[src/rtl/uart_tx_ser.sv]
// uart_tx_ser: UART transmit serializer paced by a synchronized baud square wave.
// Ports: clkin system clock; rst async active-high reset; baud_in baud divider
//   square wave (rising edge = bit boundary); tx_data/tx_valid/tx_ready byte
//   handshake; txd serial line (idle high); busy frame in progress.
// Build option: define UART_TX_PARITY_EN to insert an even-parity bit before the stop bit(s).
module uart_tx_ser #(
  parameter int DATA_BITS = 8,
  parameter int STOP_BITS = 1
) (
  input  logic                 clkin,
  input  logic                 rst,
  input  logic                 baud_in,
  input  logic [DATA_BITS-1:0] tx_data,
  input  logic                 tx_valid,
  output logic                 tx_ready,
  output logic                 txd,
  output logic                 busy
);
`ifdef UART_TX_PARITY_EN
  typedef enum logic [2:0] {IDLE, ALIGN, START, DATA, PARITY, STOP} state_t;
`else
  typedef enum logic [2:0] {IDLE, ALIGN, START, DATA, STOP} state_t;
`endif
  localparam logic [2:0] LAST = 3'(DATA_BITS - 1);
  localparam logic [2:0] SLAST = 3'(STOP_BITS - 2);
  // The last stop bit is driven from IDLE so a new start bit can follow it
  // with no gap; STOP only covers any extra stop bits.
  localparam state_t STOP_NEXT = (STOP_BITS > 1) ? STOP : IDLE;
  state_t state_q, state_d;
  logic [2:0] sync_q;
  logic [DATA_BITS-1:0] sh_q, sh_d;
  logic [2:0] cnt_q, cnt_d;
  logic txd_q, txd_d, rdy_q, rdy_d, busy_q, busy_d;
  logic tick, acc;
`ifdef UART_TX_PARITY_EN
  logic par_q, par_d;
`endif
  // sync_q[0..1] synchronize baud_in, sync_q[2] holds the previous synchronized level
  assign tick = sync_q[1] & ~sync_q[2];
  assign acc = tx_valid & rdy_q;
  assign txd = txd_q;
  assign tx_ready = rdy_q;
  assign busy = busy_q;
  always_ff @(posedge clkin or posedge rst) begin
    if (rst) begin
      state_q <= IDLE;
      sync_q <= '0;
      sh_q <= '0;
      cnt_q <= '0;
      txd_q <= 1'b1;
      rdy_q <= 1'b1;
      busy_q <= 1'b0;
`ifdef UART_TX_PARITY_EN
      par_q <= 1'b0;
`endif
    end else begin
      state_q <= state_d;
      sync_q <= {sync_q[1:0], baud_in};
      sh_q <= sh_d;
      cnt_q <= cnt_d;
      txd_q <= txd_d;
      rdy_q <= rdy_d;
      busy_q <= busy_d;
`ifdef UART_TX_PARITY_EN
      par_q <= par_d;
`endif
    end
  end
  always_comb begin
    state_d = state_q;
    sh_d = sh_q;
    cnt_d = cnt_q;
`ifdef UART_TX_PARITY_EN
    par_d = par_q;
`endif
    unique case (state_q)
      IDLE: if (acc) begin
        state_d = ALIGN;
        sh_d = tx_data;
`ifdef UART_TX_PARITY_EN
        par_d = ^tx_data;
`endif
      end
      ALIGN: if (tick) state_d = START;
      START: if (tick) begin
        state_d = DATA;
        cnt_d = '0;
      end
      DATA: if (tick) begin
        if (cnt_q == LAST) begin
`ifdef UART_TX_PARITY_EN
          state_d = PARITY;
`else
          state_d = STOP_NEXT;
`endif
          cnt_d = '0;
        end else begin
          sh_d = sh_q >> 1;
          cnt_d = cnt_q + 3'd1;
        end
      end
`ifdef UART_TX_PARITY_EN
      PARITY: if (tick) begin
        state_d = STOP_NEXT;
        cnt_d = '0;
      end
`endif
      STOP: if (tick) begin
        if (cnt_q == SLAST) state_d = IDLE;
        else cnt_d = cnt_q + 3'd1;
      end
      default: state_d = IDLE;
    endcase
  end
  always_comb begin
`ifdef UART_TX_PARITY_EN
    txd_d = (state_d == START) ? 1'b0 : (state_d == DATA) ? sh_d[0] :
            (state_d == PARITY) ? par_q : 1'b1;
`else
    txd_d = (state_d == START) ? 1'b0 : (state_d == DATA) ? sh_d[0] : 1'b1;
`endif
    rdy_d = (state_d == IDLE);
    busy_d = (state_d != IDLE);
  end
endmodule

[config.mk]
export PLATFORM = asap7
export DESIGN_NAME = uart_tx_ser
export DESIGN_NICKNAME = d
export VERILOG_FILES = /design/src/rtl/uart_tx_ser.sv
export SDC_FILE = /design/constraint.sdc
export NUM_CORES = 1
export LEC_CHECK = 0
export BUFFER_PORTS_ARGS = -buffer_cell BUFx2_ASAP7_75t_R
export CORE_AREA = 1 1 8.7 8.9
export CORNER = TC
export DETAILED_ROUTE_END_ITERATION = 12
export DIE_AREA = 0 0 9.7 9.9
export GPL_ROUTABILITY_DRIVEN = 1
export HOLD_SLACK_MARGIN = 2.0
export PLACE_DENSITY = 0.54
export SYNTH_ARGS = -nofsm -noshare
export SYNTH_HDL_FRONTEND = slang
export SYNTH_SLANG_ARGS = --single-unit
[constraint.sdc]
# times in ps, capacitances in fF
create_clock -name clkin -period 270 [get_ports clkin]
set_input_delay 40.5 -clock clkin [delete_from_list [all_inputs] [get_ports clkin]]
set_output_delay 40.5 -clock clkin [all_outputs]
set_load 5 [all_outputs]
==> results of run 1 <==
[cell usage after synthesis, drive strengths merged]
cell | n | area share, %
AO221 | 8 | 8.0
OA21 | 2 | 1.3
AND5 | 1 | 0.74
OR5 | 1 | 0.74
TIEHI | 1 | 0.28
AND4 | 3 | 2.0
NAND2 | 5 | 2.8
OR4 | 2 | 1.4
AO22 | 1 | 0.83
NOR3 | 1 | 1.0
AOI221 | 2 | 2.6
OAI21 | 1 | 0.74
BUF | 5 | 4.0
AO21 | 7 | 3.9
DFFASRHQN | 20 | 48
OR3 | 4 | 2.3
AOI21 | 5 | 3.7
OA211 | 3 | 2.2
INV | 22 | 6.2
NOR2 | 5 | 2.8
AND2 | 9 | 5.0
[cell families after synthesis]
| logic type | synth area share, % |
|---|---|
| simple gates | 18.7 |
| buf+inv | 10.1 |
| flops | 47.8 |
| compound gates | 23.2 |
| other cells | 0.276 |
[final timing paths]
| check | startpoint | slack, ps | endpoint |
|---|---|---|---|
| max in group asynchronous | rst | 178 | sync_q[2]$_DFF_PP0_ |
| worst min-delay path | tx_data[7] | 9 | sh_q[7]$_DFFE_PP0P_ |
| worst max-delay path | state_q[0]$_DFF_PP0_ | 15 | cnt_q[0]$_DFFE_PP0P_ |
| worst min register to register | sync_q[0]$_DFF_PP0_ | 45 | sync_q[1]$_DFF_PP0_ |
| worst max register to register | state_q[0]$_DFF_PP0_ | 15 | cnt_q[0]$_DFFE_PP0P_ |
| min in group asynchronous | rst | 19 | sh_q[1]$_DFFE_PP0P_ |
[cell type report]
cell class              instances  area (µm²)  area share, %
clock buffers                   3       0.219           1.10
inverters                      22       0.977           4.90
repair buffers                 25        1.94           9.73
well taps                      56        1.63           8.19
clock inverters                 1      0.0729          0.366
multi-input cells              60        6.63           33.3
flip-flops and latches         20        7.58           38.0
tie cells                      20       0.875           4.39
[worst max-delay path, stage by stage (launching register included)]
cell and delay (ps):
DFFASRHQNx1 84, BUFx3 34, NAND2x1 20, NOR2x1 22
AO21x1 31, OA211x2 38, AO21x1 21
[metal layers]
| metal | share of wire (%) | wire length (µm) |
|---|---|---|
| M5 | 5.9 | 16 |
| M3 | 48 | 131 |
| M4 | 5.2 | 14 |
| M6 | 0 | 0 |
| M2 | 40 | 108 |
| M7 | 0 | 0 |
[where the power goes]
| group | leakage (nW) | switching (mW) | internal [mW] |
|---|---|---|---|
| clock | 0.281 | 0.0281 | 0.0131 |
| sequential | 3.29 | 0.0120 | 0.107 |
| combinational | 9.26 | 0.0629 | 0.0508 |
| total | 12.8 | 0.103 | 0.171 |
[registers in the layout (all words and copies together), names as in the netlist]
signal and flops:
sh_q 8, cnt_q 3, state_q 3, sync_q 3, busy 1, tx_ready 1
txd 1
[per-stage QoR]
step	std cells	utilization, %	setup WS, ps	total power [mW]
detailed placement	200	33.5	17.5	0.235
global route	207	34.4	8.16	0.285
finish	207	34.4	15.1	0.274
global placement	200	33.5	23.5	0.234
CTS	206	34.3	15.5	0.276
floorplan	127	-	24.1	0.215
==> impl_results.md, run 1 <==
- Fin Clk Skew: around 4.5 ps
- Global-route usage over all layers: 3.60%
- Final setup violation count: 0
- # IOs: 15
- Worst Path Required: between 300 and 400 ps
- Final Max Slew Viols: 0
- Die height: roughly 10 µm
- Crit end category: flip-flop
- M2 usage: under 10%
- GR peak layer: M3
- H-tree depth: 1
- Total negative slack: 0 ps
- Commonest cells after routing, fill and taps aside: 21 x INVx1, 20 x DFFASRHQNx1, 20 x TIEHIx1, 20 x BUFx2, 9 x AND2x2
- Post-CTS Resized: 0
- Worst VDD drop: 0.00211 V
- TritonCTS Buffers: 3
- Hold buffer count at CTS: 2
- CTS Buffer Depth: 2
- Unrepaired setup endpoints after global routing: false
- Worst hold path class: input pin to flip-flop
- Routed Antenna Nets: 0
- Clock Root Buffer: BUFx2
- CTS Sinks: 20
- Worst-path maximum fanout: 5
- Post-synth cell types: 28
- Syn. warnings: 1
- Vias in the first global route: between 1000 and 1500
- Final Instance Area: between 15 and 20 µm²
- Area grow syn2layout: 25.6%
- Syn_area_per_cell: roughly 0.15 µm²
- Router iterations before antenna repair: 4
- Post-Syn Area: 15.9 µm²
- Most common cell after layout, fill and taps aside: INVx1
- GR Overflow Total: 0
- Core Box Area: ~58 µm²
- Power Dens Cells: approximately 14000 mW/mm²
- Starting Density: a little over a quarter
- Synth Register Bits: 20
- Share of cells above drive strength 1: a little over a third
- Postcts setup bufs: 0
- Via count: roughly 1100
- Worst EP arrival: approximately 300 ps
- Max_cap viols: 0
- Clk slew on worst S/H paths: 37 ps
- R2R cell count: 6
- Hold Fails Final Rpt: 0
- Run status: finished clean
- Hold Crit Depth: 2
- Post-synthesis sequential area ratio: about 48%
- Worst hold slack: roughly 8.6 ps
- Via density: between 5 and 6
- TritonCTS clock tree: done
- Routability congestion estimate: about 0.54
- Die W: 9.70 µm
- I/O Buffers: 14
- # fillers: slightly below 300
- Crit share post-route: 94.4%
- Die area: roughly 96 µm²
- Relative slew slack: between 70 and 80%
- Avg WL per Cell: 1.31 µm
- CP Class: flip-flop to flip-flop
- M4 Usage GRT: less than 1%
- Drt total wl: around 270 µm
- # rows: 28
- Nets: 164
- Post-layout min period: approximately 250 ps
- Cells after Synth: around 110
- Final HPWL DP: 221 µm
- Global-route wire length before repair: 453 µm
- Placed Area: between 15 and 20 µm²
- Fmax: roughly 3.9 GHz
- Initial drt markers: 13
- Static leakage: roughly 13 nW
- Post-route DRC: 0
- Diodes inserted: 0
- Critical path launch point type: flip-flop
- Later-pin clock latency in the skew report: 47 ps
- Least-Margin Pin Slew: roughly 85 ps
- Grt M3 use: 7.51%
- Largest net degree at the start of global routing: 14
Note: power is estimated with default switching activity, not from simulation.
==> inputs of run 2 (changes only) <==
- PLACE_DENSITY: 0.54 -> 0.53
- clock period: 270 -> 307 ps (I/O delays scaled with it)
==> impl_results.md, run 2 (synthesis gave the netlist of run 1 again) <==
- Final HPWL DP: 212 µm (-4.2%)
- Commonest cells after routing, fill and taps aside: 21 x INVx1, 20 x DFFASRHQNx1, 20 x TIEHIx1
- Routability congestion estimate: 0.546 (+0.92%)
- Worst hold path class: input pin to flip-flop
- Power after layout: 0.248 mW (-9.6%)
- Worst-path maximum fanout: 9 (+4)
- Router iterations before antenna repair: 3 (-1)
- R2R cell count: 4 (-2)
- Core Box Area: 58.0 µm² (unchanged)
- Finished Core Util: 34.0% (-0.38 points)
- Reg with most FFs: sh_q
- Worst EP arrival: 290 ps (-9 ps)
- Final setup violation count: 0 (unchanged)
- Global-route usage over all layers: 3.60% (+0.0060 points)
- Max_cap viols: 0 (unchanged)
- Via density: 5.41 (+3.3%)
- Later-pin clock latency in the skew report: 46 ps (about the same)
- Critical path launch point type: flip-flop
- Relative slew slack: 45.3% (-28 points)
- Total negative slack: 0 ps (unchanged)
- Worst VDD drop: 0.00165 V (-22%)
- Post-route DRC: 0 (unchanged)
- # fillers: 285 (-4.4%)
- Crit end category: flip-flop
- Vias in the first global route: 1000 (-5.5%)
- Run status: finished clean
- Slowest-stage cell, CP: DFFASRHQNx1
- Worst slack, placed: 45.6 ps (+28.1 ps)
- Initial drt markers: 9 (-4)
- Clock Root Buffer: BUFx2
- Max stage delay on crit path: 86 ps (+3 ps)
- Final Instance Area: 19.7 µm² (-1.1%)
- Share of cells above drive strength 1: 34.0% (-1.7 points)
- CP Depth: 4 (-2)
- CTS Sinks: 20 (unchanged)
- Drt total wl: 268 µm (-1.1%)
- Routed Antenna Nets: 0 (unchanged)
- Area grow syn2layout: 24.3%
- Critical path buffer and inverter count: 0 (-1)
- Die height: 9.90 µm (unchanged)
- Die W: 9.70 µm (unchanged)
- Final worst slack: 45.6 ps (+30.5 ps)
- Post-layout min period: 261 ps (+6.54 ps)
- Delay-heaviest family, CP: compound AO/OA/AOI/OAI gates
- Least-Margin Pin Slew: 175 ps (+90.2 ps)
- Fin Clk Skew: 3.97 ps (-0.533 ps)
- Max reg flops: 8 (unchanged)
- Dpl cells: 198 (-1.0%)
- Static leakage: 12.6 nW (-2.2%)
- GR Overflow Total: 0 (unchanged)
- # rows: 28 (unchanged)
- Power Dens Cells: 12600 mW/mm² (-8.6%)
- Crit share post-route: 85.1% (-9.2 points)
- Diodes inserted: 0 (unchanged)
- CP Class: flip-flop to flip-flop
- Final Max Slew Viols: 0 (unchanged)
- CTS Buffer Depth: 2 (unchanged)
- Cell Count, Final, Fillers Out: 203 (-1.9%)
- Placed Area: 19.2 µm² (-0.90%)
- Via count: 1099 (+1.3%)
- Clk slew on worst S/H paths: 33 ps (-4 ps)
- Die area: 96.0 µm² (unchanged)
- Avg WL per Cell: 1.32 µm (+0.84%)
- Global-route wire length before repair: 459 µm (+1.3%)
- Most common cell after layout, fill and taps aside: INVx1
- Post-CTS Resized: 0 (unchanged)
- Hold Crit Depth: 2 (unchanged)
- # IOs: 15 (unchanged)
- Nets: 160 (-2.4%)
- Postcts setup bufs: 0 (unchanged)
- Largest net degree at the start of global routing: 21 (+7)
- TritonCTS Buffers: 3 (unchanged)
- Unrepaired setup endpoints after global routing: false
- Fmax: 3.83 GHz (-2.5%)
- I/O Buffers: 14 (unchanged)
- Hold Fails Final Rpt: 0 (unchanged)
- Worst Path Required: 335 ps (+22 ps)
- Worst hold slack: 11.9 ps (+3.27 ps)
- H-tree depth: 1 (unchanged)
- Starting Density: 27.4% (unchanged)
- CP cell instances: AND5x1 -> AOI21x1 -> AOI221x1 -> OAI21x1
- TritonCTS clock tree: done
==> run 2: cell count changes in the layout (fill, tap and decap cells not counted) <==
| cell | before | now |
|---|---|---|
| BUFx2 | 20 | 18 |
| BUFx3 | 8 | 6 |
| BUFx8 | 0 | 1 |
| INVx3 | 1 | 0 |
==> run 2: path summary, 6_finish.rpt <==
path,startpoint,endpoint,slack [ps]
worst max register to register,state_q[1]$_DFF_PP0_,txd$_DFF_PP1_,46
worst min-delay path,baud_in,sync_q[0]$_DFF_PP0_,12
worst min register to register,sync_q[0]$_DFF_PP0_,sync_q[1]$_DFF_PP0_,46
max in group asynchronous,rst,tx_ready$_DFF_PP1_,197
min in group asynchronous,rst,sh_q[0]$_DFF_PP0_,36
worst max-delay path,state_q[1]$_DFF_PP0_,txd$_DFF_PP1_,46
==> run 2: cell type report <==
type,count,area (µm²),share of cell area (%)
multi-input cells,60,6.63,33.7
well taps,56,1.63,8.28
repair buffers,21,1.62,8.21
flip-flops and latches,20,7.58,38.5
clock buffers,4,0.394,2.00
inverters,22,0.977,4.96
tie cells,20,0.875,4.44
==> run 2: layer usage <==
metal / routed length, µm / GRT usage [%] / up-vias
M3: 125 / 6.60 / 45
M4: 14 / 0.909 / 11
M5: 13 / 1.72 / 0
M2: 114 / 8.44 / 616
M1: - / - / 427
M7: 0 / 0 / -
M6: 0 / 0 / 0
==> run 2: timing repair <==
item / CTS / global route
hold buffers: 1 / 0
setup endpoints to repair: 0 / 0
hold endpoints to repair: 1 / 0
==> run 2: power by group <==
part	leakage [nW]	switching, mW	internal (mW)
combinational	8.82	0.0555	0.0441
clock	0.443	0.0232	0.0210
sequential	3.29	0.00964	0.0942
total	12.6	0.0884	0.159
==> run 2: worst reg2reg max path, stage by stage (launching register included) <==
cell and delay, ps:
DFFASRHQNx1 86, AND5x1 61, AOI21x1 45, AOI221x1 34
OAI21x1 17
==> inputs of run 3 (changes only) <==
- BUFFER_PORTS_ARGS: -buffer_cell BUFx2_ASAP7_75t_R -> not set
- DONT_BUFFER_PORTS: not set -> 1
- PLACE_DENSITY: 0.53 -> 0.51
- clock period: 307 -> 310 ps (I/O delays scaled with it)
==> impl_results.md, run 3 (synthesis gave the netlist of run 1 again) <==
- Run status: finished clean
- Worst VDD drop: 0.00149 V (-9.7%)
- Final setup violation count: 0 (unchanged)
- Worst hold path class: input pin to flip-flop
- Worst-path maximum fanout: 11 (+2)
- Reg with most FFs: sh_q
- Max reg flops: 8 (unchanged)
- CTS Buffer Depth: 2 (unchanged)
- Multi-input gate area: 6.63 µm² (unchanged)
- Unrepaired setup endpoints after global routing: false
- Slowest-stage cell, CP: DFFASRHQNx1
- Die height: 9.90 µm (unchanged)
- Diodes inserted: 0 (unchanged)
- Final HPWL DP: 209 µm (-1.3%)
- Largest net degree at the start of global routing: 14 (-33%)
- RR Startpoint: state_q[0]$_DFF_PP0_
- Starting Density: 27.4% (unchanged)
- # rows: 28 (unchanged)
- # IOs: 15 (unchanged)
- Post-route DRC: 0 (unchanged)
- Nets: 150 (-6.3%)
- Clock Root Buffer: BUFx2
- Least-Margin Pin Slew: 95.6 ps (-79.3 ps)
- Total negative slack: 0 ps (unchanged)
- TritonCTS Buffers: 3 (unchanged)
- Fmax: 3.67 GHz (-4.1%)
- Initial drt markers: 18 (+9)
- CP endpoint: txd$_DFF_PP1_
- Register area: 7.58 µm² (unchanged)
- R2R cell count: 4 (unchanged)
- Worst Path Required: 337 ps (about the same)
- H-tree depth: 1 (unchanged)
- Relative slew slack: 70.1% (+25 points)
- Commonest cells after routing, fill and taps aside: 21 x INVx1, 20 x DFFASRHQNx1, 20 x TIEHIx1
- Global-route usage over all layers: 3.51% (-0.088 points)
- CTS Sinks: 20 (unchanged)
- Clk slew on worst S/H paths: 31 ps (-3 ps)
- Via density: 5.27 (-2.7%)
- CP cell instances: AND5x1 -> AOI21x1 -> AOI221x1 -> OAI21x1
- Routed Antenna Nets: 0 (unchanged)
- Vias in the first global route: 966 (-3.4%)
- CP Class: flip-flop to flip-flop
- Via count: 1011 (-8.0%)
- Post-CTS Resized: 0 (unchanged)
- Worst EP arrival: 299 ps (+9 ps)
- Power Dens Cells: 12100 mW/mm² (-3.9%)
- TritonCTS clock tree: done
- Crit share post-route: 88.0% (+2.8 points)
- Max stage delay on crit path: 92 ps (+6 ps)
- Final Max Slew Viols: 0 (unchanged)
- Routability congestion estimate: 0.531 (-2.8%)
- Reg2reg setup slack: 37 ps (-8 ps)
- Share of cells above drive strength 1: 28.7% (-5.3 points)
- Die area: 96.0 µm² (unchanged)
- # fillers: 272 (-4.6%)
- Area grow syn2layout: 18.7%
- Max_cap viols: 0 (unchanged)
- Post-layout min period: 273 ps (+11.3 ps)
- Die W: 9.70 µm (unchanged)
- Fin Clk Skew: 3.74 ps (-0.227 ps)
- Crit end category: flip-flop
- Avg WL per Cell: 1.33 µm (+1.0%)
- Critical Path Start: state_q[0]$_DFF_PP0_
- GR Overflow Total: 0 (unchanged)
- R2R Path End: txd$_DFF_PP1_
- Core Box Area: 58.0 µm² (unchanged)
- Hold Fails Final Rpt: 0 (unchanged)
- Power after layout: 0.227 mW (-8.3%)
- Drt total wl: 256 µm (-4.5%)
- Static leakage: 11.6 nW (-7.5%)
- Most common cell after layout, fill and taps aside: INVx1
- I/O Buffers: 0 (-14)
- Critical path launch point type: flip-flop
- Global-route wire length before repair: 445 µm (-3.1%)
- Router iterations before antenna repair: 3 (unchanged)
- Later-pin clock latency in the skew report: 45 ps (about the same)
-- run 3: changes by cell type in the layout (fill, tap and decap cells not counted), sizes merged --
cell,previous run,this run
BUF,25,14
-- run 3: critical path: cells and delay by family (launching register included) --
kind	cells	cell delay (ps)
flops	1	92
compound gates	3	96
simple gates	1	63
-- run 3: cell type report --
type                            count  area share [%]
Sequential cell                    20            40.3
Multi-Input combinational cell     60            35.2
Tap cell                           56            8.68
Inverter                           22            5.19
Timing Repair Buffer               11            4.80
Tie cell                           20            4.65
Clock buffer                        3            1.16
-- run 3: stage by stage --
stage	instance area, µm²	instances	util, %	hold WS (ps)	setup slack [ps]
floorplan	16.7	127	-	36.1	64.1
global placement	18.3	185	31.6	36.2	45.1
detailed placement	18.3	185	31.6	36.2	37.0
CTS	18.8	192	32.5	8.97	34.8
global route	18.8	192	32.5	6.67	22.4
finish	18.8	192	32.5	10.9	37.3
-- run 3: worst min-delay path by stage --
stage,startpoint,to,slack [ps],cells after the start
4_1_cts,tx_data[6],sh_q[6]$_DFFE_PP0P_,9,1
3_5_place_dp,baud_in,sync_q[0]$_DFF_PP0_,36,0
2_1_floorplan,baud_in,sync_q[0]$_DFF_PP0_,36,0
6_report,tx_data[6],sh_q[6]$_DFFE_PP0P_,11,1
3_3_place_gp,baud_in,sync_q[0]$_DFF_PP0_,36,0
5_1_grt,tx_data[6],sh_q[6]$_DFFE_PP0P_,7,1
-- run 3: where the power goes --
part | total, mW | leakage (nW) | switching (mW) | internal (mW)
clock network | 0.0309 | 0.205 | 0.0208 | 0.0101
logic | 0.0917 | 8.12 | 0.0517 | 0.0399
registers | 0.105 | 3.29 | 0.0112 | 0.0934
total | 0.227 | 11.6 | 0.0837 | 0.143
-- run 3: timing repair --
action,in CTS,in global routing
setup buffers,0,0
endpoints found under the setup margin,0,0
hold buffers,4,0
endpoints found under the hold margin,10,0
-- run 3: metal layers --
layer	vias up	GRT usage, %	wire length (µm)
M7	-	0	0
M6	0	0	0
M5	0	1.36	11
M4	12	1.49	17
M3	38	6.41	118
M2	555	8.00	109
M1	406	-	-
